## src/rtl/pwm_serializer.sv

```systemverilog
// Bit-serial waveform generator: accepts a DATA_W-bit word over valid/ready and
// shifts it out on pwm MSB- or LSB-first, each bit held for bit_div+1 clocks.
module pwm_serializer #(
    parameter int   DATA_W     = 8,
    parameter int   DIV_W      = 16,
    parameter logic IDLE_LEVEL = 1'b0
) (
    input  logic              clk,
    input  logic              rst_n,
    input  logic              in_valid,
    output logic              in_ready,
    input  logic [DATA_W-1:0] data_in,
    input  logic              lsb_first,
    input  logic [DIV_W-1:0]  bit_div,
    input  logic              abort,
    output logic              pwm,
    output logic              busy,
    output logic              done
);

    localparam int CNT_W = $clog2(DATA_W);

    typedef enum logic {
        IDLE  = 1'b0,
        SHIFT = 1'b1
    } state_t;

    state_t state, state_n;

    logic [DATA_W-1:0] sreg, sreg_n;
    logic              lsb_q, lsb_n;
    logic [DIV_W-1:0]  div_q, div_n;
    logic [DIV_W-1:0]  div_cnt, div_cnt_n;
    logic [CNT_W-1:0]  bit_cnt, bit_cnt_n;
    logic              pwm_n, busy_n, done_n;
    logic              accept;

    assign in_ready = (state == IDLE);
    assign accept   = in_valid && (state == IDLE) && !abort;

    always_ff @(posedge clk or negedge rst_n) begin
        if (!rst_n) begin
            state <= IDLE;
        end else begin
            state <= state_n;
        end
    end

    always_ff @(posedge clk or negedge rst_n) begin
        if (!rst_n) begin
            sreg    <= '0;
            lsb_q   <= 1'b0;
            div_q   <= '0;
            div_cnt <= '0;
            bit_cnt <= '0;
            pwm     <= IDLE_LEVEL;
            busy    <= 1'b0;
            done    <= 1'b0;
        end else begin
            sreg    <= sreg_n;
            lsb_q   <= lsb_n;
            div_q   <= div_n;
            div_cnt <= div_cnt_n;
            bit_cnt <= bit_cnt_n;
            pwm     <= pwm_n;
            busy    <= busy_n;
            done    <= done_n;
        end
    end

    // The shift register always presents the current bit at one end, so the
    // next bit is simply the neighbour of that end in the shift direction.
    always_comb begin
        state_n   = state;
        sreg_n    = sreg;
        lsb_n     = lsb_q;
        div_n     = div_q;
        div_cnt_n = div_cnt;
        bit_cnt_n = bit_cnt;
        pwm_n     = pwm;
        busy_n    = busy;
        done_n    = 1'b0;

        case (state)
            IDLE: begin
                pwm_n  = IDLE_LEVEL;
                busy_n = 1'b0;
                if (accept) begin
                    sreg_n    = data_in;
                    lsb_n     = lsb_first;
                    div_n     = bit_div;
                    pwm_n     = lsb_first ? data_in[0] : data_in[DATA_W-1];
                    bit_cnt_n = CNT_W'(DATA_W - 1);
                    div_cnt_n = bit_div;
                    busy_n    = 1'b1;
                    state_n   = SHIFT;
                end
            end

            SHIFT: begin
                if (abort) begin
                    state_n = IDLE;
                    pwm_n   = IDLE_LEVEL;
                    busy_n  = 1'b0;
                end else if (div_cnt != '0) begin
                    div_cnt_n = div_cnt - DIV_W'(1);
                end else if (bit_cnt != '0) begin
                    if (lsb_q) begin
                        sreg_n = sreg >> 1;
                        pwm_n  = sreg[1];
                    end else begin
                        sreg_n = sreg << 1;
                        pwm_n  = sreg[DATA_W-2];
                    end
                    bit_cnt_n = bit_cnt - CNT_W'(1);
                    div_cnt_n = div_q;
                end else begin
                    state_n = IDLE;
                    pwm_n   = IDLE_LEVEL;
                    busy_n  = 1'b0;
                    done_n  = 1'b1;
                end
            end

            default: begin
                state_n = IDLE;
                pwm_n   = IDLE_LEVEL;
                busy_n  = 1'b0;
            end
        endcase
    end

endmodule

```

## config.mk

```make
export PLATFORM = ihp-sg13g2
export DESIGN_NAME = pwm_serializer
export DESIGN_NICKNAME = d
export VERILOG_FILES = /design/src/rtl/pwm_serializer.sv
export SDC_FILE = /design/constraint.sdc
export NUM_CORES = 1
export LEC_CHECK = 0
export BUFFER_PORTS_ARGS = -buffer_cell sg13g2_buf_4
export CAP_MARGIN = 40
export CORE_ASPECT_RATIO = 0.75
export CORE_MARGIN = 20
export CORE_UTILIZATION = 48
export CTS_BUF_LIST = sg13g2_buf_4
export DETAILED_ROUTE_END_ITERATION = 7
export MAX_ROUTING_LAYER = Metal4
export PLACE_DENSITY = 0.74
export REMOVE_ABC_BUFFERS = 1
export SLEW_MARGIN = 20
export SYNTH_ARGS = -nofsm -noshare
export SYNTH_HDL_FRONTEND = slang
export SYNTH_SLANG_ARGS = --single-unit
export TNS_END_PERCENT = 50
```

## constraint.sdc

```tcl
create_clock -name clk -period 3.2 [get_ports clk]
set_input_delay 0.64 -clock clk [delete_from_list [all_inputs] [get_ports clk]]
set_output_delay 0.64 -clock clk [all_outputs]
set_load 0.005 [all_outputs]
```

# Word-level counts from Yosys, hierarchy flattened
# Index checks and enable logic that the tools add are counted.
# totals
register_bits,48
in_bits,29
word_cells,64
# op_classes
n_addsub,2
eq_ne,7
mux,36
bitwise_logic,1
reduce_logical,9
# ops
cell,count
$mux W16,4
$mux W8,5
$pmux W16 S2,1
$mux W1,17
$pmux W8 S2,1
$reduce_bool A16 Y1,1
$sub A16 B1 Y16 const B,1
$mux W3,4
$ne A3 B3 Y1 const B,2
$pmux W1 S2,3
$pmux W3 S2,1
$ne A2 B1 Y1 const B,2
$ne A2 B2 Y1 const B,2
$reduce_and A2 Y1,2
$reduce_and A4 Y1,1
$ne A3 B1 Y1 const B,1
$reduce_and A3 Y1,1
$reduce_bool A3 Y1,1
$sub A3 B1 Y3 const B,1
$logic_and A1 B1 Y1,2
$logic_not A1 Y1,1
$not A1 Y1,1

# Logic depth before layout (Yosys ltp)
# Gate-level depths: netlist of the first run.
# logic_depth
depth_word,5
depth_mapped,7
ltp_nobuf,6

# Worst setup path after synthesis of the first run
# Ideal clock, no wire load.
# synth_path
kind,input -> register
startpoint,in in_valid
endpoint,reg div_q[12]
t_arrival_ps,1326
t_required_ps,3078
path_slack_ps,1752
path_stages,5
n_path_buf,2
path_cell_list,nor2b_1 and2_1 buf_1 buf_1 mux2_1
# synth_between
elab_chain_len,3
# synth_lines
item,line_no,rtl
"start, declared",10,"input logic in_valid,"
$logic_and A1 B1 Y1 (2 in a row),39,assign accept = in_valid && (state == IDLE) && !abort;
$reduce_and A2 Y1 (no source line),--,
"end signal, assigned",62,div_q <= div_n;
"end, declared",32,"logic [DIV_W-1:0] div_q, div_n;"
# No other way between the ends.
# A chain may end at the register's enable or synchronous reset.

# Final worst setup path of the first run
# layout_path
startpoint,reg state
endpoint,out in_ready
# layout_between
elab_chain_len,1
# layout_lines
item,line_no,rtl
"start, declared",28,"state_t state, state_n;"
"start signal, assigned",45,state <= state_n;
$not A1 Y1 (no source line),--,
"end, declared",11,"output logic in_ready,"
# No other way between the ends.

==> metrics, run 1 <==
ys flop type dfrbpq_1; area leader, netlist dfrbpq_1; core outline area 0.00950 mm²; Mean Syn Cell Area 17.1 µm²; Final Hold Vio Count 0; Max-cap violations 0; Tot GR Track Use 8.86%; RSZ-0062 raised after global routing no; CP required 2.56 ns; final instance area 0.00536 mm²; Initial DRC Count 106; crit-path most repeated cell buf_1; vias per cell 6.64; largest net degree at the start of global routing 9; final net count 359; status finished clean; CTS max path bufs 2; Antenna Diode Count 0; Die Y 126 µm; most numerous cell in the Yosys netlist dfrbpq_1; CTS sink cnt 48; max_slew headroom 85.3%; Worst path slowest cell dfrbpq_1; kind of critical path reg2out; Inserted Clock Buffers 9; worst setup slack after placement 1.36 ns; 1st-pass router iterations 4; max-fanout violation count 0; layout cell share with drive strength beyond 1 14.6%; Post-Syn Instances 278; Taps Inserted 0; die area 0.0195 mm²; vias 2178; Pwr Density 278 mW/mm²; Clock transition at path regs 0.05 ns; CP Max Fanout 7; latest clock arrival within the worst-skew pair 0.24 ns; Synth top area share 49.5%; synth warn 1; Synth cell types 30; sequential fraction of the synthesis area 49.5%; H-Tree Depth 3; Initial Util 50.0%; top post-synthesis cells by count dfrbpq_1 (48), o21ai_1 (29), mux2_1 (25), a21oi_1 (22), nor2_1 (20); Tmin final 1.73 ns; first-pass GRT wire length 14000 µm; Hold Buf Count CTS 0; Hold Path Class reg2reg; initial antenna violation count 0; average wire per standard cell 26.5 µm; Die Wd 155 µm; top area cells in the synthesized netlist dfrbpq_1 (50%), mux2_1 (9.6%), o21ai_1 (5.5%); Total Power 1490 µW; hpwl dp 6760 µm; CP Buf/Inv Count 4; remaining global-route overflow 0; routability cong. 0.592; Max VDD drop 5620 µV; Worst EP arrival 1.09 ns; Pins Over Slew Limit 0; Critical Path End Type primary output; # DRC 0; Mapped Area 0.00475 mm²; DP Area 0.00523 mm²; Area growth, synth to finish 12.8%; DRT Wirelength 8690 µm; worst path cell trace buf_1 > inv_1 > buf_1 > buf_4; Root Buffer buf_4; post-route clock period utilization 54.1%; worst hold slack 0.310 ns; CTS resizes 0; Fin Setup TNS 0 ns; final setup fails 0; number of port buffers 32; vias in the first global route 2314; critical path's top delay family buffers and inverters; I/O pin count 33; clock skew 0.00492 ns; setup bufs post-CTS 0; Worst-Margin Slew 0.368 ns; Leak 0.290 µW; Filler cells 510; Routed Antenna Nets 0; row cnt 22; final setup margin 1.47 ns; #FFs+latches synth 48; FMAX 0.577 GHz; Startpoint Class register; TritonCTS clock tree built; max incr delay on CP 0.24 ns
==> tightest hold or removal path: cells and delay by family, from the launching register on <==
family           cells  cell delay, ns
AND/OR/NAND/NOR      2            0.10
flip-flops           1            0.18
==> power by group <==
part	internal (µW)	switching [µW]
logic	124	106
registers	953	72.5
clock network	103	130
total	1180	309
==> state kept, by name (all words and copies together) (netlist names) <==
name	cells
lsb_q	1
busy	1
div_q	16
pwm	1
sreg	8
state	1
done	1
div_cnt	16
bit_cnt	3
==> cell families (layout without fill, tap and decap cells) <==
| group | count (synthesis) | after routing | share of synthesized area (%) |
|---|---|---|---|
| buffers and inverters | 29 | 79 | 4.93 |
| DFF | 48 | 48 | 49.5 |
| and+or+nand+nor | 104 | 104 | 20.7 |
| AOI/OAI and AO/OA | 72 | 72 | 15.3 |
| muxes | 25 | 25 | 9.56 |
==> worst paths after layout <==
check                                  startpoint                endpoint  slack, ns  depth (start not counted)
hold / removal                   busy$_DFFE_PN0P_        busy$_DFFE_PN0P_       0.31                          2
setup reg to reg           div_cnt[0]$_DFFE_PN0P_  div_cnt[9]$_DFFE_PN0P_       1.53                          7
setup / recovery                  state$_DFF_PN0_                in_ready       1.47                          4
max in group asynchronous                   rst_n   div_q[14]$_DFFE_PN0P_       2.05                          3
hold reg to reg                  busy$_DFFE_PN0P_        busy$_DFFE_PN0P_       0.31                          2
min in group asynchronous                   rst_n    div_q[4]$_DFFE_PN0P_       0.61                          1
==> metrics by stage <==
| step | instances | utilization, % |
|---|---|---|
| floorplan | 265 | - |
| global placement | 319 | 55.0 |
| detailed placement | 319 | 55.0 |
| CTS | 328 | 56.4 |
| global route | 328 | 56.4 |
| finish | 328 | 56.4 |
==> final cells by class <==
type / instances / area (µm²) / share of cell area, %
repair buffers: 54 / 624 / 11.7
multi-input cells: 201 / 2160 / 40.3
clock buffers: 9 / 131 / 2.44
flip-flops and latches: 48 / 2350 / 43.9
inverters: 16 / 88.9 / 1.66
==> placed cells by master (no fill, tap or decap), drive strengths merged, types with 5 or more instances in the layout <==
cell type  count
mux2          25
nor2          21
a221oi         5
nand3          9
a21o           7
or3            7
nand2b         6
dfrbpq        48
a21oi         22
nor3          16
nor2b         12
nand2         14
o21ai         29
buf           63
nor4           6
a22oi          9
inv           16
==> metal layers <==
layer	GRT usage, %	vias up	wire (µm)
Metal5	-	-	0
Metal4	0	0	264
Metal3	11.5	64	4260
Metal2	14.3	976	4160
Metal1	-	1138	-
Note: power is estimated with default switching activity, not from simulation.
==> run 2, diff against run 1 <==
--- a/config.mk
+++ b/config.mk
@@ -5,6 +5,7 @@
 export SDC_FILE = /design/constraint.sdc
 export NUM_CORES = 1
 export LEC_CHECK = 0
+export ABC_AREA = 1
 export BUFFER_PORTS_ARGS = -buffer_cell sg13g2_buf_4
 export CAP_MARGIN = 40
 export CORE_ASPECT_RATIO = 0.75
==> constraint.sdc (replaced) <==
create_clock -name clk -period 1.75 [get_ports clk]
set_input_delay 0.35 -clock clk [delete_from_list [all_inputs] [get_ports clk]]
set_output_delay 0.35 -clock clk [all_outputs]
set_load 0.005 [all_outputs]
==> run 2 against run 1 <==
Effect of this change: the run now ends with setup timing unresolved; design area increased by 15%; global-route usage is 0.29 points higher; wire length increased by 13%; synthesized cell count grew 24%; combinational power grew to 7.3 times the previous value; via count increased by 16%; power rose to 3.1 times the previous value.
==> metrics, run 2 <==
status finished, violations left (was finished clean); failing checks setup timing; worst setup slack after placement -0.0764 ns (was 1.36 ns); H-Tree Depth 3 (unchanged); kind of critical path reg2reg (was reg2out); synth warn 1 (unchanged); Int Power 3190 µW (was 1180 µW); CP Max Fanout 8 (was 7); # DRC 0 (unchanged); worst path cell trace nor2_2 > buf_2 > nand4_1 > nor3_2 > nand4_1 > nor3_2 > nand3_1 > nor3_2 > buf_2 > buf_8 > nand3_1 > nand2_1 > nor2_1 > nor2b_1 (was buf_1 > inv_1 > buf_1 > buf_4); Filler cells 523 (was 510); CTS max path bufs 2 (unchanged); Hold Path Class in2reg (was reg2reg); core outline area 0.00986 mm² (was 0.00950 mm²); top post-synthesis cells by count nand2_1 (95), dfrbpq_1 (48), nand3_1 (38), inv_1 (31), nor2_1 (21) (was dfrbpq_1 (48), o21ai_1 (29), mux2_1 (25), a21oi_1 (22), nor2_1 (20)); wl on Metal2 5120 µm (was 4160 µm); vias in the first global route 2591 (was 2314); first-pass GRT wire length 15400 µm (was 14000 µm); Synth top area share 46.2% (was 49.5%); routability cong. 0.607 (was 0.592); Hold Buf Count CTS 0 (unchanged); Taps Inserted 0 (unchanged); 1st-pass router iterations 4 (unchanged); post-route clock period utilization 100%; row cnt 22 (unchanged); latest clock arrival within the worst-skew pair 0.23 ns (was 0.24 ns); CP Buf/Inv Count 3 (was 4); I/O pin count 33 (unchanged); top area cells in the synthesized netlist dfrbpq_1 (46%), nand2_1 (14%), nand3_1 (6.8%) (was dfrbpq_1 (50%), mux2_1 (9.6%), o21ai_1 (5.5%)); final setup margin -0.00436 ns (was 1.47 ns); Metal4 wire len 362 µm (was 264 µm); FMAX 0.570 GHz; Metal3 Wirelength 4290 µm (was 4260 µm); Max VDD drop 8480 µV (was 5620 µV); Worst path slowest cell dfrbpq_2 (was dfrbpq_1); Worst-Margin Slew 0.228 ns (was 0.368 ns); ys flop type dfrbpq_1 (unchanged); Tot GR Track Use 9.15% (was 8.86%); CTS sink cnt 48 (unchanged); Startpoint Class register (unchanged); layout cell share with drive strength beyond 1 22.7% (was 14.6%); Final Hold Vio Count 0 (unchanged); CP required 1.86 ns (was 2.56 ns); Mapped Area 0.00509 mm² (was 0.00475 mm²); final setup fails 1 (was 0); sequential fraction of the synthesis area 46.2% (was 49.5%); vias per cell 5.80 (was 6.64); die area 0.0205 mm² (was 0.0195 mm²); Area growth, synth to finish 20.7% (was 12.8%); switch share 29.8% (was 20.7%); max-fanout violation count 0 (unchanged); hpwl dp 7230 µm (was 6760 µm); Antenna Diode Count 0 (unchanged); Clock transition at path regs 0.05 ns (about the same); NetSw 1360 µW (was 309 µW); Tmin final 1.75 ns; clock skew 0.00739 ns (was 0.00492 ns); Logic pwr share 36.8% (was 15.5%); initial antenna violation count 0 (unchanged); Worst EP arrival 1.86 ns (was 1.09 ns); largest net degree at the start of global routing 9 (unchanged); Post-Syn Instances 346 (was 278); Initial DRC Count 100 (was 106); crit-path most repeated cell nor3_2 (was buf_1); Die Y 129 µm (was 126 µm); final net count 468 (was 359); max incr delay on CP 0.19 ns (was 0.24 ns); TritonCTS clock tree built (unchanged); Sequential Power Share 54.0% (was 68.9%); #FFs+latches synth 48 (unchanged); average wire per standard cell 22.4 µm (was 26.5 µm); number of port buffers 32 (unchanged); Total Power 4550 µW (was 1490 µW); Inserted Clock Buffers 9 (unchanged); DRT Wirelength 9780 µm (was 8690 µm); max_slew headroom 90.9% (was 85.3%); most frequent cells in the layout nand2_1 (87), dfrbpq_1 (47), buf_1 (47) (was dfrbpq_1 (48), buf_4 (41), o21ai_1 (29)); area leader, netlist dfrbpq_1 (unchanged); Max-cap violations 0 (unchanged); Pins Over Slew Limit 0 (unchanged); remaining global-route overflow 0 (unchanged); Pwr Density 741 mW/mm² (was 278 mW/mm²); Routed Antenna Nets 0 (unchanged); vias 2533 (was 2178); RSZ-0062 raised after global routing yes (was no); most common cell after layout, fill and taps aside nand2_1 (was dfrbpq_1); Initial Util 51.6% (was 50.0%); Synth cell types 27 (was 30); clock share of power 9.2% (was 15.7%); biggest regs div_cnt: 16 flops, div_q: 16 flops, sreg: 8 flops (unchanged); Root Buffer buf_4 (unchanged); Leak 0.269 µW (was 0.290 µW); Critical Path End Type register (was primary output); post-layout util 62.3% (was 56.4%); Die Wd 159 µm (was 155 µm); most numerous cell in the Yosys netlist nand2_1 (was dfrbpq_1); critical path's top delay family simple AND/OR/NAND/NOR gates (was buffers and inverters); Mean Syn Cell Area 14.7 µm² (was 17.1 µm²)
run 2: final timing paths:
check	startpoint	to	slack (ns)	depth (start not counted)
setup / recovery	div_cnt[1]$_DFFE_PN0P_	div_cnt[3]$_DFFE_PN0P_	-0.004	14
hold / removal	abort	done$_DFF_PN0_	0.27	2
setup reg to reg	div_cnt[1]$_DFFE_PN0P_	div_cnt[3]$_DFFE_PN0P_	-0.004	14
hold reg to reg	busy$_DFFE_PN0P_	busy$_DFFE_PN0P_	0.30	2
max in group asynchronous	rst_n	div_q[2]$_DFFE_PN0P_	0.96	3
min in group asynchronous	rst_n	div_cnt[14]$_DFFE_PN0P_	0.35	1
run 2: per-layer routing:
| layer | vias up | GRT usage [%] | part of all wire [%] |
|---|---|---|---|
| Metal1 | 1340 | - | - |
| Metal2 | 1109 | 16.7 | 52 |
| Metal5 | - | - | 0 |
| Metal3 | 84 | 10.3 | 44 |
| Metal4 | 0 | 0 | 3.7 |
run 2: layout make-up:
type / count / area [µm²] / area share [%]
Multi-Input combinational cell: 249 / 2410 / 39.3
Sequential cell: 48 / 2350 / 38.3
Timing Repair Buffer: 99 / 1060 / 17.3
Inverter: 32 / 183 / 2.98
Clock buffer: 9 / 131 / 2.13
run 2: logic make-up (layout without fill, tap and decap cells):
kind of cell / Yosys count / after routing / synth area share (%)
and+or+nand+nor: 186 / 186 / 30.7
buffers and inverters: 49 / 140 / 7.56
AOI/OAI and AO/OA: 39 / 39 / 7.48
muxes: 17 / 17 / 6.06
xor gates and xnor gates: 7 / 7 / 2.00
DFF: 48 / 48 / 46.2
run 2: what timing repair did:
action / CTS / global route
setup buffers: 8 / 13
endpoints found under the setup margin: 27 / 31
pin swaps: 3 / 7
resized for setup: 10 / 33
run 2: power groups by stage:
stage / Combinational [µW] / Clock, µW / Sequential [µW]
after global routing: 1870 / 463 / 2500
after detailed placement: 1500 / 0 / 2460
after global placement: 1450 / 0 / 2460
after CTS: 1530 / 426 / 2450
after floorplan: 1010 / 0 / 2440
final: 1680 / 417 / 2460
run 2: worst reg2reg max path, delay by kind of cell, from the launching register on:
kind | cells | stage delay, ns
buffers and inverters | 3 | 0.30
DFF | 1 | 0.19
and+or+nand+nor | 11 | 1.15
run 2: metrics by stage:
stage	std cells	area (µm²)	TNS [ns]	hold WS, ns
2_1_floorplan	329	4880	-26.10	0.277
3_3_place_gp	407	5680	0	0.299
3_5_place_dp	407	5680	-1.40	0.288
4_1_cts	424	5910	0	0.265
5_1_grt	437	6140	-2.38	0.253
6_report	437	6140	-0.00436	0.273
==> run 3, diff against run 2 <==
--- a/config.mk
+++ b/config.mk
@@ -8,13 +8,16 @@
 export ABC_AREA = 1
 export BUFFER_PORTS_ARGS = -buffer_cell sg13g2_buf_4
 export CAP_MARGIN = 40
+export CELL_PAD_IN_SITES_DETAIL_PLACEMENT = 1
+export CELL_PAD_IN_SITES_GLOBAL_PLACEMENT = 1
 export CORE_ASPECT_RATIO = 0.75
 export CORE_MARGIN = 20
 export CORE_UTILIZATION = 48
 export CTS_BUF_LIST = sg13g2_buf_4
 export DETAILED_ROUTE_END_ITERATION = 7
+export GPL_ROUTABILITY_DRIVEN = 0
 export MAX_ROUTING_LAYER = Metal4
-export PLACE_DENSITY = 0.74
+export PLACE_DENSITY = 0.89
 export REMOVE_ABC_BUFFERS = 1
 export SLEW_MARGIN = 20
 export SYNTH_ARGS = -nofsm -noshare
==> constraint.sdc (replaced) <==
create_clock -name clk -period 2.3 [get_ports clk]
set_input_delay 0.46 -clock clk [delete_from_list [all_inputs] [get_ports clk]]
set_output_delay 0.46 -clock clk [all_outputs]
set_load 0.005 [all_outputs]
==> run 3 against run 2 <==
Effect of this change: the flow now finishes without violations; wire length grew 3.6%; power down 26%; first-iteration DRC count rose by 6.0%; utilization is 3.8 points lower; clock power fell by 22%; combinational power is 32% lower; clock-buffer cell count did not move; register-to-register slack improved by 0.24 ns; setup slack improved by 0.24 ns; critical path type unchanged; largest power group unchanged.
==> metrics, run 3 (synthesized netlist as in run 2, its figures left out) <==
Fin Setup TNS 0 ns (was -0.00436 ns); worst reg2reg startpoint div_cnt[1]$_DFFE_PN0P_ (unchanged); biggest regs div_cnt: 16 flops, div_q: 16 flops, sreg: 8 flops (unchanged); kind of critical path reg2reg (unchanged); largest net degree at the start of global routing 9 (unchanged); core outline area 0.00986 mm² (unchanged); post-route clock period utilization 89.8% (was 100%); number of port buffers 32 (unchanged); Worst path slowest cell dfrbpq_1 (was dfrbpq_2); Inserted Clock Buffers 9 (unchanged); Startpoint Class register (unchanged); hpwl dp 7900 µm (was 7230 µm); Reg2Reg Depth 15 (was 14); RSZ-0062 raised after global routing no (was yes); Critical Path End Type register (unchanged); CP required 2.42 ns (was 1.86 ns); clock skew 0.00941 ns (was 0.00739 ns); Initial Util 51.6% (unchanged); H-Tree Depth 3 (unchanged); final net count 440 (was 468); clock share of power 9.7% (was 9.2%); Hold Path Class reg2reg (was in2reg); CP Max Fanout 8 (unchanged); Filler cells 683 (was 523); Initial DRC Count 106 (was 100); area occupied by multi-input gates 0.00235 mm² (was 0.00241 mm²); Worst-Margin Slew 0.268 ns (was 0.228 ns); Die Wd 159 µm (unchanged); vias in the first global route 2655 (was 2591); max-fanout violation count 0 (unchanged); Logic pwr share 34.3% (was 36.8%); remaining global-route overflow 0 (unchanged); status finished clean (was finished, violations left); Max VDD drop 5350 µV (was 8480 µV); final setup fails 0 (was 1); Max-cap violations 0 (unchanged); Total Power 3350 µW (was 4550 µW); Worst EP arrival 2.19 ns (was 1.86 ns); Tmin final 2.06 ns (was 1.75 ns); CTS max path bufs 2 (unchanged); Final Hold Vio Count 0 (unchanged); Die Y 129 µm (unchanged); reg2reg end div_cnt[1]$_DFFE_PN0P_ (was div_cnt[3]$_DFFE_PN0P_); DRT Wirelength 10100 µm (was 9780 µm); Leak 0.245 µW (was 0.269 µW); max incr delay on CP 0.21 ns (was 0.19 ns); Clock transition at path regs 0.05 ns (about the same); CP endpoint div_cnt[1]$_DFFE_PN0P_ (was div_cnt[3]$_DFFE_PN0P_); Area growth, synth to finish 13.4% (was 20.7%); Sequential Power Share 56.0% (was 54.0%); Tot GR Track Use 10.0% (was 9.15%); die area 0.0205 mm² (unchanged); Pins Over Slew Limit 0 (unchanged); Reg area 0.00235 mm² (about the same); Antenna Diode Count 0 (unchanged); TritonCTS clock tree built (unchanged); row cnt 22 (unchanged); Routed Antenna Nets 0 (unchanged); NetSw 1020 µW (was 1360 µW); Pwr Density 581 mW/mm² (was 741 mW/mm²); most frequent cells in the layout nand2_1 (95), dfrbpq_1 (48), buf_4 (42) (was nand2_1 (87), dfrbpq_1 (47), buf_1 (47)); vias 2415 (was 2533); switch share 30.4% (was 29.8%); FMAX 0.484 GHz (was 0.570 GHz); worst path cell trace nor2_2 > nand3_1 > nor3_2 > nand3_1 > nor3_1 > nand3_1 > nor3_2 > nand3_1 > buf_4 > buf_1 > buf_1 > nand3_1 > nand2_1 > nor2_1 > nor2b_1 (was nor2_2 > buf_2 > nand4_1 > nor3_2 > nand4_1 > nor3_2 > nand3_1 > nor3_2 > buf_2 > buf_8 > nand3_1 > nand2_1 > nor2_1 > nor2b_1); most common cell after layout, fill and taps aside nand2_1 (unchanged); Root Buffer buf_4 (unchanged); layout cell share with drive strength beyond 1 15.9% (was 22.7%); 1st-pass router iterations 4 (unchanged); vias per cell 5.90 (was 5.80); average wire per standard cell 24.8 µm (was 22.4 µm); max_slew headroom 89.3% (was 90.9%); initial antenna violation count 0 (unchanged); CTS sink cnt 48 (unchanged); CP startpoint div_cnt[1]$_DFFE_PN0P_ (unchanged); latest clock arrival within the worst-skew pair 0.24 ns (was 0.23 ns); reg2reg setup slack 0.24 ns (was -0.004 ns); I/O pin count 33 (unchanged); crit-path most repeated cell nand3_1 (was nor3_2); first-pass GRT wire length 16800 µm (was 15400 µm); Taps Inserted 0 (unchanged); Int Power 2330 µW (was 3190 µW); # DRC 0 (unchanged)
[run 3: final cells by class]
| class | instances | area share, % |
|---|---|---|
| Sequential cell | 48 | 40.8 |
| Multi-Input combinational cell | 249 | 40.8 |
| Timing Repair Buffer | 71 | 13.1 |
| Inverter | 32 | 3.05 |
| Clock buffer | 9 | 2.26 |
[run 3: power by group through the flow]
stage	clock network, µW	registers, µW	logic, µW
6_report	325	1880	1150
3_5_place_dp	0	1890	1140
5_1_grt	359	1910	1290
2_1_floorplan	0	1860	770
3_3_place_gp	0	1870	1090
4_1_cts	332	1880	1150
[run 3: metal layers]
layer   track usage [%]  routed length [µm]  vias up
Metal5                -                   0        -
Metal4                0                 263        0
Metal3             11.3                4540       47
Metal2             18.3                5330     1084
Metal1                -                   -     1284
[run 3: per-stage QoR]
stage          area [µm²]  instances  util, %  hold slack, ns  worst slack [ns]
4_1_cts              5740        406     58.2           0.324            0.0378
3_3_place_gp         5610        397     56.9           0.297             0.329
6_report             5770        409     58.5           0.323             0.236
2_1_floorplan        4880        329        -           0.277            -0.247
5_1_grt              5770        409     58.5           0.332            0.0534
3_5_place_dp         5610        397     56.9           0.313             0.130
[run 3: worst min path at each step]
stage,startpoint,end,slack (ns),depth (start not counted)
4_1_cts,div_q[0]$_DFFE_PN0P_,div_q[0]$_DFFE_PN0P_,0.32,1
2_1_floorplan,sreg[7]$_DFFE_PN0P_,sreg[7]$_DFFE_PN0P_,0.28,2
3_3_place_gp,sreg[7]$_DFFE_PN0P_,sreg[7]$_DFFE_PN0P_,0.30,2
3_5_place_dp,sreg[0]$_DFFE_PN0P_,sreg[0]$_DFFE_PN0P_,0.31,2
6_report,div_q[11]$_DFFE_PN0P_,div_q[11]$_DFFE_PN0P_,0.32,1
5_1_grt,div_q[14]$_DFFE_PN0P_,div_q[14]$_DFFE_PN0P_,0.33,1
[run 3: repair_timing]
action                                  4_1_cts  5_1_grt
hold buffers                                  0        0
setup buffers                                 0        3
resized for setup                             0        0
endpoints found under the setup margin        0       25
[run 3: critical path: cells and delay by family, from the launching register on]
family	cells	cell delay [ns]
buf+inv	3	0.33
simple gates	12	1.41
flops	1	0.21
